**src/rtl/sdhci_pkg.sv**
```systemverilog
// Shared SDHCI types: command index/argument, response type encoding,
// command-issue FSM states and Auto CMD12 error-status width.
package sdhci_pkg;

    typedef logic [5:0]  cmd_t;
    typedef logic [31:0] cmd_arg_t;

    // Encoding matches the Command register Response Type Select field.
    typedef enum logic [1:0] {
        NO_RESPONSE                   = 2'b00,
        RESPONSE_LENGTH_136           = 2'b01,
        RESPONSE_LENGTH_48            = 2'b10,
        RESPONSE_LENGTH_48_CHECK_BUSY = 2'b11
    } response_type_e;

    typedef enum logic [2:0] {
        IDLE,
        ISSUE,
        WAIT_RESULT,
        AUTO_ISSUE,
        AUTO_WAIT
    } cmd_issue_state_e;

    // Auto CMD12 error bits: {index, end bit, CRC, timeout, not-executed}.
    localparam int AUTO_CMD12_ERR_W = 5;

endpackage

```
**src/rtl/cmd_issue_ctrl.sv**
```systemverilog
// Host-side command sequencer: turns Command-register writes into a
// valid/ready request toward cmd_logic, owns Command Inhibit (CMD), builds
// the 128-bit Response register image and raises status pulses.
// Optional macro SDHCI_AUTO_CMD12_EN adds automatic CMD12 after transfers.
module cmd_issue_ctrl
    import sdhci_pkg::*;
#(
    parameter cmd_t AutoCmdIdx = 6'd12
) (
    input  logic                        clk_i,
    input  logic                        rst_i,
    // Command register interface
    input  logic                        cmd_reg_wr_i,
    input  logic [5:0]                  cmd_index_i,
    input  logic                        cmd_abort_i,
    input  logic                        data_present_i,
    input  logic                        index_check_en_i,
    input  logic                        crc_check_en_i,
    input  response_type_e              response_type_i,
    input  logic [31:0]                 argument_i,
    input  logic                        dat_inhibit_i,
    output logic                        cmd_inhibit_o,
    // Request toward cmd_logic
    output logic [5:0]                  cmd_o,
    output logic [31:0]                 cmd_arg_o,
    output response_type_e              response_type_o,
    output logic                        cmd_valid_o,
    input  logic                        cmd_ready_i,
    // Results from cmd_logic
    input  logic                        cmd_done_i,
    input  logic                        cmd_result_valid_i,
    input  logic [119:0]                rsp_i,
    input  logic                        index_error_i,
    input  logic                        end_bit_error_i,
    input  logic                        crc_error_i,
    input  logic                        timeout_error_i,
    // Response register and status pulses
    output logic [127:0]                response_o,
    output logic                        cmd_complete_o,
    output logic                        cmd_timeout_err_o,
    output logic                        cmd_crc_err_o,
    output logic                        cmd_end_bit_err_o,
    output logic                        cmd_index_err_o,
    // Auto CMD12
    input  logic                        xfer_done_i,
    input  logic                        auto_cmd12_en_i,
    output logic [AUTO_CMD12_ERR_W-1:0] auto_cmd12_err_o,
    output logic                        auto_cmd12_done_o
);

    cmd_issue_state_e state_q, state_d;

    cmd_t           cmd_q;
    cmd_arg_t       arg_q;
    response_type_e rtype_q;
    logic           idx_chk_q;
    logic           crc_chk_q;
    logic           auto_pend;

    logic           dat_guard;
    logic           wr_ok;
    logic           accept;
    logic           std_done;
    logic           std_rsp;
    logic           std_tmo;
    logic           auto_start;
    logic           auto_skip;
    logic           auto_rsp;
    logic           auto_tmo;
    logic [127:0]   response_d;

    assign cmd_o           = cmd_q;
    assign cmd_arg_o       = arg_q;
    assign response_type_o = rtype_q;

    // Commands that use DAT (data or busy) must wait for the data path,
    // unless they are the Abort command meant to stop it.
    assign dat_guard = (data_present_i || response_type_i == RESPONSE_LENGTH_48_CHECK_BUSY)
                       && dat_inhibit_i && !cmd_abort_i;
    assign wr_ok     = cmd_reg_wr_i && !cmd_inhibit_o && !dat_guard;

    // State register; reset lands in IDLE so valid/inhibit drop immediately.
    always_ff @(posedge clk_i or posedge rst_i) begin
        if (rst_i) begin
            state_q <= IDLE;
        end else begin
            // NOTE: sequential state always uses non-blocking assignments so
            // every flop samples pre-edge values regardless of block order.
            state_q <= state_d;
        end
    end

    // Next-state logic plus the one-cycle event strobes the datapath consumes.
    always_comb begin
        // NOTE: every combinational output gets a default first so no path
        // through the case leaves it unassigned and infers a latch.
        state_d    = state_q;
        accept     = 1'b0;
        std_done   = 1'b0;
        std_rsp    = 1'b0;
        std_tmo    = 1'b0;
        auto_start = 1'b0;
        auto_skip  = 1'b0;
        auto_rsp   = 1'b0;
        auto_tmo   = 1'b0;
        unique case (state_q)
            IDLE: begin
                // A pending Auto CMD12 has priority; a coincident write is dropped.
                if (auto_pend) begin
                    if (dat_inhibit_i) begin
                        auto_start = 1'b1;
                        state_d    = AUTO_ISSUE;
                    end else begin
                        auto_skip = 1'b1;
                    end
                end else if (wr_ok) begin
                    accept  = 1'b1;
                    state_d = ISSUE;
                end
            end
            ISSUE: begin
                if (cmd_ready_i) state_d = WAIT_RESULT;
            end
            WAIT_RESULT: begin
                if (rtype_q == NO_RESPONSE) begin
                    std_done = cmd_done_i;
                end else if (cmd_result_valid_i) begin
                    std_done = 1'b1;
                    std_rsp  = 1'b1;
                end else if (timeout_error_i) begin
                    std_done = 1'b1;
                    std_tmo  = 1'b1;
                end
                if (std_done) state_d = IDLE;
            end
            AUTO_ISSUE: begin
                if (cmd_ready_i) state_d = AUTO_WAIT;
            end
            AUTO_WAIT: begin
                if (cmd_result_valid_i) begin
                    auto_rsp = 1'b1;
                    state_d  = IDLE;
                end else if (timeout_error_i) begin
                    auto_tmo = 1'b1;
                    state_d  = IDLE;
                end
            end
            default: state_d = IDLE;
        endcase
    end

    // Request handshake and Command Inhibit follow the state directly.
    always_comb begin
        cmd_valid_o   = (state_q == ISSUE) || (state_q == AUTO_ISSUE);
        cmd_inhibit_o = (state_q != IDLE);
    end

    // Response register mapping: R2 fills 119:0, 48-bit types only 31:0,
    // and the Auto CMD12 response lands in the top word.
    always_comb begin
        response_d = response_o;
`ifdef SDHCI_AUTO_CMD12_EN
        if (state_q == AUTO_WAIT) begin
            response_d[127:96] = rsp_i[31:0];
        end else
`endif
        if (rtype_q == RESPONSE_LENGTH_136) begin
            response_d = {8'h00, rsp_i};
        end else begin
            response_d[31:0] = rsp_i[31:0];
        end
    end

    // Command payload latch, response image and software-command status pulses.
    always_ff @(posedge clk_i or posedge rst_i) begin
        if (rst_i) begin
            cmd_q             <= '0;
            arg_q             <= '0;
            rtype_q           <= NO_RESPONSE;
            idx_chk_q         <= 1'b0;
            crc_chk_q         <= 1'b0;
            response_o        <= '0;
            cmd_complete_o    <= 1'b0;
            cmd_timeout_err_o <= 1'b0;
            cmd_crc_err_o     <= 1'b0;
            cmd_end_bit_err_o <= 1'b0;
            cmd_index_err_o   <= 1'b0;
        end else begin
            cmd_complete_o    <= std_done;
            cmd_timeout_err_o <= std_tmo;
            cmd_crc_err_o     <= std_rsp & crc_error_i & crc_chk_q;
            cmd_end_bit_err_o <= std_rsp & end_bit_error_i;
            cmd_index_err_o   <= std_rsp & index_error_i & idx_chk_q;

            if (accept) begin
                cmd_q     <= cmd_index_i;
                arg_q     <= argument_i;
                rtype_q   <= response_type_i;
                idx_chk_q <= index_check_en_i;
                crc_chk_q <= crc_check_en_i;
            end
`ifdef SDHCI_AUTO_CMD12_EN
            else if (auto_start) begin
                cmd_q   <= AutoCmdIdx;
                arg_q   <= '0;
                rtype_q <= RESPONSE_LENGTH_48_CHECK_BUSY;
            end

            if (std_rsp || auto_rsp) response_o <= response_d;
`else
            if (std_rsp) response_o <= response_d;
`endif
        end
    end

`ifdef SDHCI_AUTO_CMD12_EN
    // Auto CMD12 pending flag, error status (held until the next one) and done pulse.
    always_ff @(posedge clk_i or posedge rst_i) begin
        if (rst_i) begin
            auto_pend         <= 1'b0;
            auto_cmd12_err_o  <= '0;
            auto_cmd12_done_o <= 1'b0;
        end else begin
            auto_cmd12_done_o <= auto_rsp | auto_tmo;

            if (auto_start || auto_skip) begin
                auto_pend <= 1'b0;
            end else if (xfer_done_i && auto_cmd12_en_i) begin
                auto_pend <= 1'b1;
            end

            if (auto_start) begin
                auto_cmd12_err_o <= '0;
            end else if (auto_skip) begin
                auto_cmd12_err_o <= AUTO_CMD12_ERR_W'(5'b00001);
            end else if (auto_rsp) begin
                auto_cmd12_err_o <= {index_error_i, end_bit_error_i, crc_error_i, 2'b00};
            end else if (auto_tmo) begin
                auto_cmd12_err_o <= AUTO_CMD12_ERR_W'(5'b00010);
            end
        end
    end
`else
    // Without the feature the flag never sets and the auto outputs stay low.
    logic unused_auto;
    assign auto_pend         = 1'b0;
    assign auto_cmd12_err_o  = '0;
    assign auto_cmd12_done_o = 1'b0;
    assign unused_auto       = xfer_done_i ^ auto_cmd12_en_i ^ (^AutoCmdIdx)
                               ^ auto_start ^ auto_skip ^ auto_rsp ^ auto_tmo;
`endif

endmodule
```
**config.mk**
```make
export PLATFORM = asap7
export DESIGN_NAME = cmd_issue_ctrl
export DESIGN_NICKNAME = d
export VERILOG_FILES = /design/src/rtl/sdhci_pkg.sv /design/src/rtl/cmd_issue_ctrl.sv
export SDC_FILE = /design/constraint.sdc
export NUM_CORES = 1
export LEC_CHECK = 0
export CAP_MARGIN = 10
export CORE_ASPECT_RATIO = 1.5
export CORE_MARGIN = 1
export CORE_UTILIZATION = 40
export CORNER = TC
export CTS_BUF_LIST = BUFx16f_ASAP7_75t_R
export DETAILED_ROUTE_END_ITERATION = 8
export DONT_BUFFER_PORTS = 1
export PLACE_DENSITY = 0.55
export SKIP_LAST_GASP = 1
export SLEW_MARGIN = 25
export SYNTH_ARGS = -nofsm -noshare
export SYNTH_HDL_FRONTEND = slang
export SYNTH_SLANG_ARGS = --single-unit
```
**constraint.sdc**
```tcl
# times in ps, capacitances in fF
create_clock -name clk_i -period 740 [get_ports clk_i]
set_input_delay 148 -clock clk_i [delete_from_list [all_inputs] [get_ports clk_i]]
set_output_delay 148 -clock clk_i [all_outputs]
set_load 2 [all_outputs]
```
==> results of run 1 <==
-- routing by layer --
layer | part of all wire, % | up-vias | track usage [%]
M1 | - | 2355 | -
M6 | 0 | 0 | 0
M4 | 15 | 212 | 6.09
M2 | 35 | 3535 | 17.1
M5 | 11 | 4 | 5.83
M7 | 0 | - | 0
M3 | 39 | 552 | 13.5
-- Yosys cell counts (all sizes together) --
library cell,number,area (sq um)
TIEHI,1,0.0437
OA31,1,0.219
TIELO,1,0.0437
OR2,74,6.47
AND4,2,0.204
INV,178,7.79
NOR2,1,0.0875
AOI21,1,0.117
NAND2,90,7.93
BUF,49,5.25
AND3,3,0.262
OR3,3,0.262
OR5,1,0.117
AO32,1,0.117
AND2,3,0.262
NOR3,1,0.160
AOI211,1,0.175
OA211,1,0.117
OA21,162,16.5
DFFASRHQN,170,64.4
AO21,4,0.350
OR4,1,0.102
-- state kept, by name, summed over array words and instances (netlist names), 2 cells and up --
signal,flops
response_o,120
cmd_arg_o,32
cmd_o,6
state_q,3
response_type_o,2
-- worst max-delay path, stage by stage, from the launching register on --
cell         delay, ps
DFFASRHQNx1         85
NAND2x2             21
OR5x1              122
BUFx10              75
NAND2x1             26
OA21x2              25
-- power groups by stage --
stage          Combinational (mW)  Sequential, mW  Clock, mW
5_1_grt                     0.531           0.568      0.286
3_5_place_dp                0.506           0.565          0
2_1_floorplan               0.473           0.559          0
6_report                    0.504           0.560      0.273
3_3_place_gp                0.506           0.564          0
4_1_cts                     0.509           0.561      0.278
-- through the flow --
stage               total power, mW  instances
floorplan                      1.03        931
global placement               1.07       1038
detailed placement             1.07       1038
CTS                            1.35       1068
global route                   1.39       1070
finish                         1.34       1070
-- final timing paths --
| path | from | to | slack (ps) | cells after the start |
|---|---|---|---|---|
| max | state_q[0]$_DFFE_PP0P_ | response_o[50]$_DFFE_PP0P_ | 335 | 5 |
| min | crc_chk_q$_DFFE_PP0P_ | cmd_crc_err_o$_DFF_PP0_ | 59 | 2 |
| min in group asynchronous | rst_i | response_o[69]$_DFFE_PP0P_ | 78 | 1 |
| min reg2reg | crc_chk_q$_DFFE_PP0P_ | cmd_crc_err_o$_DFF_PP0_ | 59 | 2 |
| max reg2reg | state_q[0]$_DFFE_PP0P_ | response_o[50]$_DFFE_PP0P_ | 335 | 5 |
| max in group asynchronous | rst_i | response_o[83]$_DFFE_PP0P_ | 542 | 2 |
-- final cells by class --
cell class	instances	area [sq um]	area share, %
Timing Repair Buffer	8	1.52	1.20
Sequential cell	170	64.4	51.1
Clock inverter	13	0.831	0.660
Tie cell	184	8.05	6.39
Clock buffer	17	5.45	4.33
Tap cell	150	4.37	3.47
Inverter	178	7.84	6.23
Multi-Input combinational cell	350	33.5	26.6
-- logic make-up (layout without fill, tap and decap cells) --
family | Yosys count | in the layout
AO/OA/AOI/OAI | 171 | 171
buffers and inverters | 227 | 216
flip-flops | 170 | 170
AND/OR/NAND/NOR | 179 | 179
other | 2 | 184
==> impl_metrics.json, run 1 <==
{
  "postRouteAntennaNets": 0,
  "slew_headroom_pct": 34.5,
  "worstPathRequired_ps": 780,
  "synth_seq_area_share_pct": 58.0,
  "slew_violations": 0,
  "setup_viol": 0,
  "wl_um": 2430,
  "drt_iter0_drc": 92,
  "num_vias": 6658,
  "die_area_sq_um": 350,
  "grt_setup_unrepaired": "no",
  "path_clk_slew_ps": 12,
  "synthXorXnorAreaFrac_pct": 0,
  "cp_max_fo": 68,
  "p_sw_mw": 0.452,
  "tns_ps": 0,
  "syn_area_per_cell_sq_um": 0.148,
  "grt_pass1_wl_um": 3610,
  "switching_share_pct": 33.8,
  "grt_max_degree": 87,
  "leakagePower_nw": 81.5,
  "period_needed_ps": 405,
  "ctsResizeCount": 0,
  "fin_skew_ps": 5.72,
  "route.layer.m2.wl_um": 844,
  "routed-wl-m4_um": 376,
  "final_common_cell": "INVx1",
  "final_cell_mix": "INVx1, DFFASRHQNx1, TIEHIx1",
  "diodes": 0,
  "syn_to_final_growth_pct": 13.5,
  "dr_wl_m3_um": 953,
  "htree_num_levels": 4,
  "synth_comb_area_leader": "compound AO/OA/AOI/OAI gates",
  "intPower_mw": 0.885,
  "postLayoutCellArea_sq_um": 126,
  "ir_drop_uv": 2340,
  "clockBufferDepth": 2,
  "fin_util_pct": 45.9,
  "root_buffer": "BUFx16f",
  "synth_seq_cells": 170,
  "clock_latency_ps": 60,
  "yosysUniqueCellTypes": 26,
  "cts_post_setup_buffers_inserted": 0,
  "worstPathArrival_ps": 444,
  "min_path_type": "reg2reg",
  "power_frac_seq_pct": 41.9,
  "grt_usage_pct": 8.38,
  "postCtsHoldBufs": 0,
  "ioPinCount": 358,
  "firstDrtPassIters": 4,
  "viasPerCell": 6.22,
  "cap_viol_max_count": 0,
  "outcome": "finished, final reports clean",
  "hold_ws_ps": 59.5,
  "p_per_area_nw_per_um2": 10600,
  "worstSetupPathType": "reg2reg",
  "dpl_cell_area_sq_um": 119,
  "drive_gt1_share_pct": 30.3,
  "die_w_um": 15.6,
  "fillCellCount": 1415,
  "numCtsBuffers": 17,
  "grt_pass1_vias": 6232,
  "post-place-ws_ps": 298,
  "wl_per_cell_um": 2.27,
  "start_util_pct": 40.5,
  "setup_slack_ps": 335,
  "ys_warn_count": 1,
  "syn_inst": 749,
  "gp_congestion": 0.554,
  "core_area_sq_um": 274,
  "syn_area_sq_um": 111,
  "cts_tree": "built",
  "num_rows": 75,
  "synthAdderAreaFrac_pct": 0,
  "cp-start-kind": "flop",
  "port_buffers": 0,
  "fmax_ghz": 2.47,
  "pwr-share-clk_pct": 20.4,
  "endpoint_kind": "flop",
  "tightest_slew_ps": 210,
  "synth-simple-area-share_pct": 14.3,
  "dp_hpwl_um": 1770,
  "hold_viol_final": 0,
  "overflow": 0,
  "final_nets": 1086,
  "post-route-period-util_pct": 54.7,
  "p_comb_share_pct": 37.7,
  "drc": 0,
  "synth_compound_area_share_pct": 15.9,
  "die_y_um": 22.4,
  "cts.sinks": 170
}
Note: power is estimated with default switching activity, not from simulation.
==> inputs of run 2 (changes only) <==
- clock period: 740 -> 400 ps (I/O delays scaled with it)
==> run 2 against run 1 <==
  * Critical path depth is the same
  * Critical path type unchanged
  * Critical endpoint is now response_o[119]$_DFFE_PP0P_
  * Cell area is essentially flat
  * Worst setup slack lost 280 ps
==> impl_metrics.json, run 2 (synthesis results as in run 1) <==
{
  "slew_headroom_pct": 51.8,
  "cp_cell_sequence": "NAND2x2, OR5x1, BUFx10, NAND2x1, OA21x2",
  "cap_viol_max_count": 0,
  "hold_ws_ps": 17.9,
  "r2r_start": "state_q[0]$_DFFE_PP0P_",
  "regArea_sq_um": 64.4,
  "cp-start-kind": "flop",
  "dp_hpwl_um": 1830,
  "endpoint_kind": "flop",
  "numCtsBuffers": 17,
  "switching_share_pct": 33.9,
  "ir_drop_uv": 4590,
  "period_needed_ps": 343,
  "clock_latency_ps": 59,
  "grt_usage_pct": 8.45,
  "tightest_slew_ps": 154,
  "grt_pass1_vias": 6287,
  "syn_to_final_growth_pct": 13.6,
  "postLayoutCellArea_sq_um": 126,
  "crit_start": "state_q[0]$_DFFE_PP0P_",
  "grt_setup_unrepaired": "no",
  "cts.sinks": 170,
  "path_delay_family": "simple AND/OR/NAND/NOR gates",
  "fillCellCount": 1453,
  "core_area_sq_um": 274,
  "tns_ps": 0,
  "cts_tree": "built",
  "die_area_sq_um": 350,
  "crit_buf_inv": 1,
  "p_comb_share_pct": 37.5,
  "largest_register_ffs": 120,
  "p_sw_mw": 0.842,
  "final_common_cell": "INVx1",
  "start_util_pct": 40.5,
  "port_buffers": 0,
  "worstSetupPathType": "reg2reg",
  "grt_util_m2_pct": 16.5,
  "worstPathArrival_ps": 381,
  "cp_max_fo": 64,
  "min_path_type": "in2async",
  "wl_per_cell_um": 2.27,
  "drt_iter0_drc": 153,
  "clockBufferDepth": 2,
  "fin_skew_ps": 4.61,
  "path_clk_slew_ps": 15,
  "die_w_um": 15.6,
  "die_y_um": 22.4,
  "grt_pass1_wl_um": 3650,
  "postRouteAntennaNets": 0,
  "final_cell_mix": "INVx1, DFFASRHQNx1, TIEHIx1",
  "dpl_cell_area_sq_um": 120,
  "leakagePower_nw": 81.7,
  "slowest_stage": "DFFASRHQNx1",
  "wl_um": 2440,
  "worstPathRequired_ps": 438,
  "grt_max_degree": 65,
  "firstDrtPassIters": 4,
  "pwr-share-clk_pct": 20.8,
  "use_m4_pct": 5.94,
  "cts_post_setup_buffers_inserted": 0,
  "final_nets": 1090,
  "overflow": 0,
  "intPower_mw": 1.64,
  "htree_num_levels": 4,
  "power_frac_seq_pct": 41.7,
  "setup_viol": 0,
  "slowest_delay_ps": 85,
  "num_rows": 75,
  "drive_gt1_share_pct": 30.8,
  "m3_usage_pct": 13.8,
  "hold_viol_final": 0,
  "slew_violations": 0,
  "grt.busiest_layer": "M2",
  "post-route-period-util_pct": 85.8,
  "num_vias": 6555,
  "p_per_area_nw_per_um2": 19700,
  "regMostFlops": "response_o",
  "fmax_ghz": 2.91,
  "ioPinCount": 358,
  "design_power_total_mw": 2.48,
  "multi_input_area_sq_um": 33.5,
  "diodes": 0,
  "outcome": "finished, final reports clean",
  "ctsResizeCount": 0,
  "postCtsHoldBufs": 0,
  "gp_congestion": 0.559,
  "drc": 0,
  "fin_util_pct": 45.9,
  "root_buffer": "BUFx16f",
  "viasPerCell": 6.09
}
-- run 2: through the flow --
step | setup slack (ps) | std cells
floorplan | 96.9 | 931
global placement | 88.4 | 1044
detailed placement | 88.8 | 1044
CTS | 83.1 | 1076
global route | 61.5 | 1076
finish | 56.9 | 1076
-- run 2: layer usage --
| layer | vias to the layer above | wire length, um |
|---|---|---|
| M3 | 560 | 960 |
| M6 | 0 | 0 |
| M2 | 3419 | 812 |
| M5 | 4 | 285 |
| M1 | 2365 | - |
| M7 | - | 0 |
| M4 | 207 | 383 |
-- run 2: layout make-up --
cell class                 count  share of cell area, %
sequential                   170                   51.1
tie                          184                   6.38
multi-input combinational    350                   26.6
tap                          150                   3.47
clock buffer                  17                   4.32
inverter                     178                   6.21
clock inverter                15                  0.855
timing repair buffer          12                   1.11
-- run 2: power by group through the flow --
stage	clock [mW]	combinational, mW	sequential, mW
floorplan	0	0.875	1.03
global placement	0	0.938	1.04
detailed placement	0	0.940	1.05
CTS	0.526	0.944	1.04
global route	0.542	0.984	1.05
finish	0.517	0.931	1.04
-- run 2: path summary, 6_finish.rpt --
check	to	cells after the start	slack, ps
worst max-delay path	response_o[119]$_DFFE_PP0P_	5	57
worst min-delay path	cmd_arg_o[24]$_DFFE_PP0P_	1	18
worst max register to register	response_o[119]$_DFFE_PP0P_	5	57
worst min register to register	cmd_index_err_o$_DFF_PP0_	2	61
min in group clk_i	cmd_index_err_o$_DFF_PP0_	1	19
max in group asynchronous	response_o[58]$_DFFE_PP0P_	2	269
==> inputs of run 3 (changes only) <==
- CORE_UTILIZATION: 40 -> 46
- PLACE_DENSITY: 0.55 -> 0.61
==> run 3 against run 2 <==
  * Wire length decreased by 4.1%
  * Global-route usage increased by 0.52 points
  * First-iteration DRC count increased by 37%
  * Largest cell class unchanged
  * Die area decreased by 12%
  * Sequential share of layout area increased by 0.24 points
  * Clock skew increased by 0.50 ps
==> impl_metrics.json, run 3 (synthesis results as in run 1) <==
{
  "worstPathArrival_ps": 373,
  "cts_post_setup_buffers_inserted": 0,
  "grt_max_degree": 76,
  "setup_viol": 0,
  "die_y_um": 21.0,
  "dr_wl_m3_um": 936,
  "drive_gt1_share_pct": 30.7,
  "endpoint_kind": "flop",
  "min_path_type": "in2async",
  "tns_ps": 0,
  "start_util_pct": 46.5,
  "num_vias": 6665,
  "worstPathRequired_ps": 439,
  "diodes": 0,
  "core_area_sq_um": 239,
  "grt_usage_pct": 8.97,
  "num_rows": 70,
  "stdcell_count": 1063,
  "viasPerCell": 6.27,
  "wl_um": 2340,
  "post-route-period-util_pct": 83.5,
  "p_per_area_nw_per_um2": 19800,
  "postCtsHoldBufs": 0,
  "wl_per_cell_um": 2.20,
  "port_buffers": 0,
  "gp_congestion": 0.580,
  "ir_drop_uv": 4700,
  "final_cell_mix": "INVx1, DFFASRHQNx1, TIEHIx1",
  "slew_violations": 0,
  "clockBufferDepth": 2,
  "ioPinCount": 358,
  "die_area_sq_um": 309,
  "postRouteAntennaNets": 0,
  "hold_viol_final": 0,
  "final_nets": 1087,
  "leakagePower_nw": 81.1,
  "fillCellCount": 1293,
  "drc": 0,
  "design_power_total_mw": 2.48,
  "drt_iter0_drc": 210,
  "cp_max_fo": 74,
  "root_buffer": "BUFx16f",
  "cts_tree": "built",
  "firstDrtPassIters": 4,
  "grt_pass1_vias": 6129,
  "htree_num_levels": 4,
  "tightest_slew_ps": 189,
  "cp-start-kind": "flop",
  "ctsResizeCount": 0,
  "grt_setup_unrepaired": "no",
  "grt_pass1_wl_um": 3410,
  "route.layer.m2.wl_um": 733,
  "regMostFlops": "response_o",
  "cap_viol_max_count": 0,
  "numCtsBuffers": 17,
  "fmax_ghz": 2.99,
  "final_common_cell": "INVx1",
  "die_w_um": 14.7,
  "cts.sinks": 170,
  "worstSetupPathType": "reg2reg",
  "dp_hpwl_um": 1740,
  "fin_skew_ps": 5.11,
  "outcome": "finished, final reports clean",
  "path_clk_slew_ps": 12,
  "routed-wl-m4_um": 374,
  "overflow": 0,
  "period_needed_ps": 334,
  "hold_ws_ps": 15.8,
  "largest_register_ffs": 120,
  "clock_latency_ps": 60,
  "r2r_slack_ps": 66,
  "syn_to_final_growth_pct": 13.0,
  "slew_headroom_pct": 40.9,
  "dp.cells": 1031
}
==> run 3: through the flow <==
step | instance area [sq um] | setup slack [ps] | util (%)
after floorplan | 119 | 96.9 | -
after global placement | 119 | 87.0 | 49.8
after detailed placement | 119 | 84.4 | 49.8
after CTS | 126 | 80.0 | 52.6
after global routing | 126 | 65.2 | 52.6
final | 126 | 66.1 | 52.6
==> run 3: path summary, 6_finish.rpt <==
path                                         from                     endpoint  cells past startpoint
setup / recovery           state_q[0]$_DFFE_PP0P_  response_o[101]$_DFFE_PP0P_                      5
hold / removal                              rst_i   response_o[66]$_DFFE_PP0P_                      1
setup reg to reg           state_q[0]$_DFFE_PP0P_  response_o[101]$_DFFE_PP0P_                      5
hold reg to reg             idx_chk_q$_DFFE_PP0P_    cmd_index_err_o$_DFF_PP0_                      2
max in group asynchronous                   rst_i   response_o[65]$_DFFE_PP0P_                      2
min in group clk_i                  index_error_i    cmd_index_err_o$_DFF_PP0_                      1
==> run 3: layer usage <==
layer,GRT usage (%),share of wire (%),vias up
M1,-,-,2359
M6,0,0,2
M4,6.33,16,242
M2,17.5,31,3517
M3,14.8,40,543
M5,6.78,13,2
M7,0,0,-
==> run 3: cell type report <==
type	instances	area (sq um)	area share, %
Sequential cell	170	64.4	51.3
Multi-Input combinational cell	350	33.5	26.7
Tie cell	184	8.05	6.41
Inverter	178	7.83	6.24
Clock buffer	17	5.45	4.34
Tap cell	140	4.08	3.25
Clock inverter	15	1.09	0.871
Timing Repair Buffer	9	1.08	0.860
==> run 3: report_power, final <==
| part | internal [mW] | switching (mW) |
|---|---|---|
| Sequential | 0.897 | 0.138 |
| Combinational | 0.439 | 0.489 |
| Clock | 0.303 | 0.212 |
==> run 3: worst max-delay path: stages (launching register included) <==
cell	delay, ps
DFFASRHQNx1	84
NAND2x2	21
OR5x1	71
BUFx10	44
NAND2x1	29
OA21x2	26
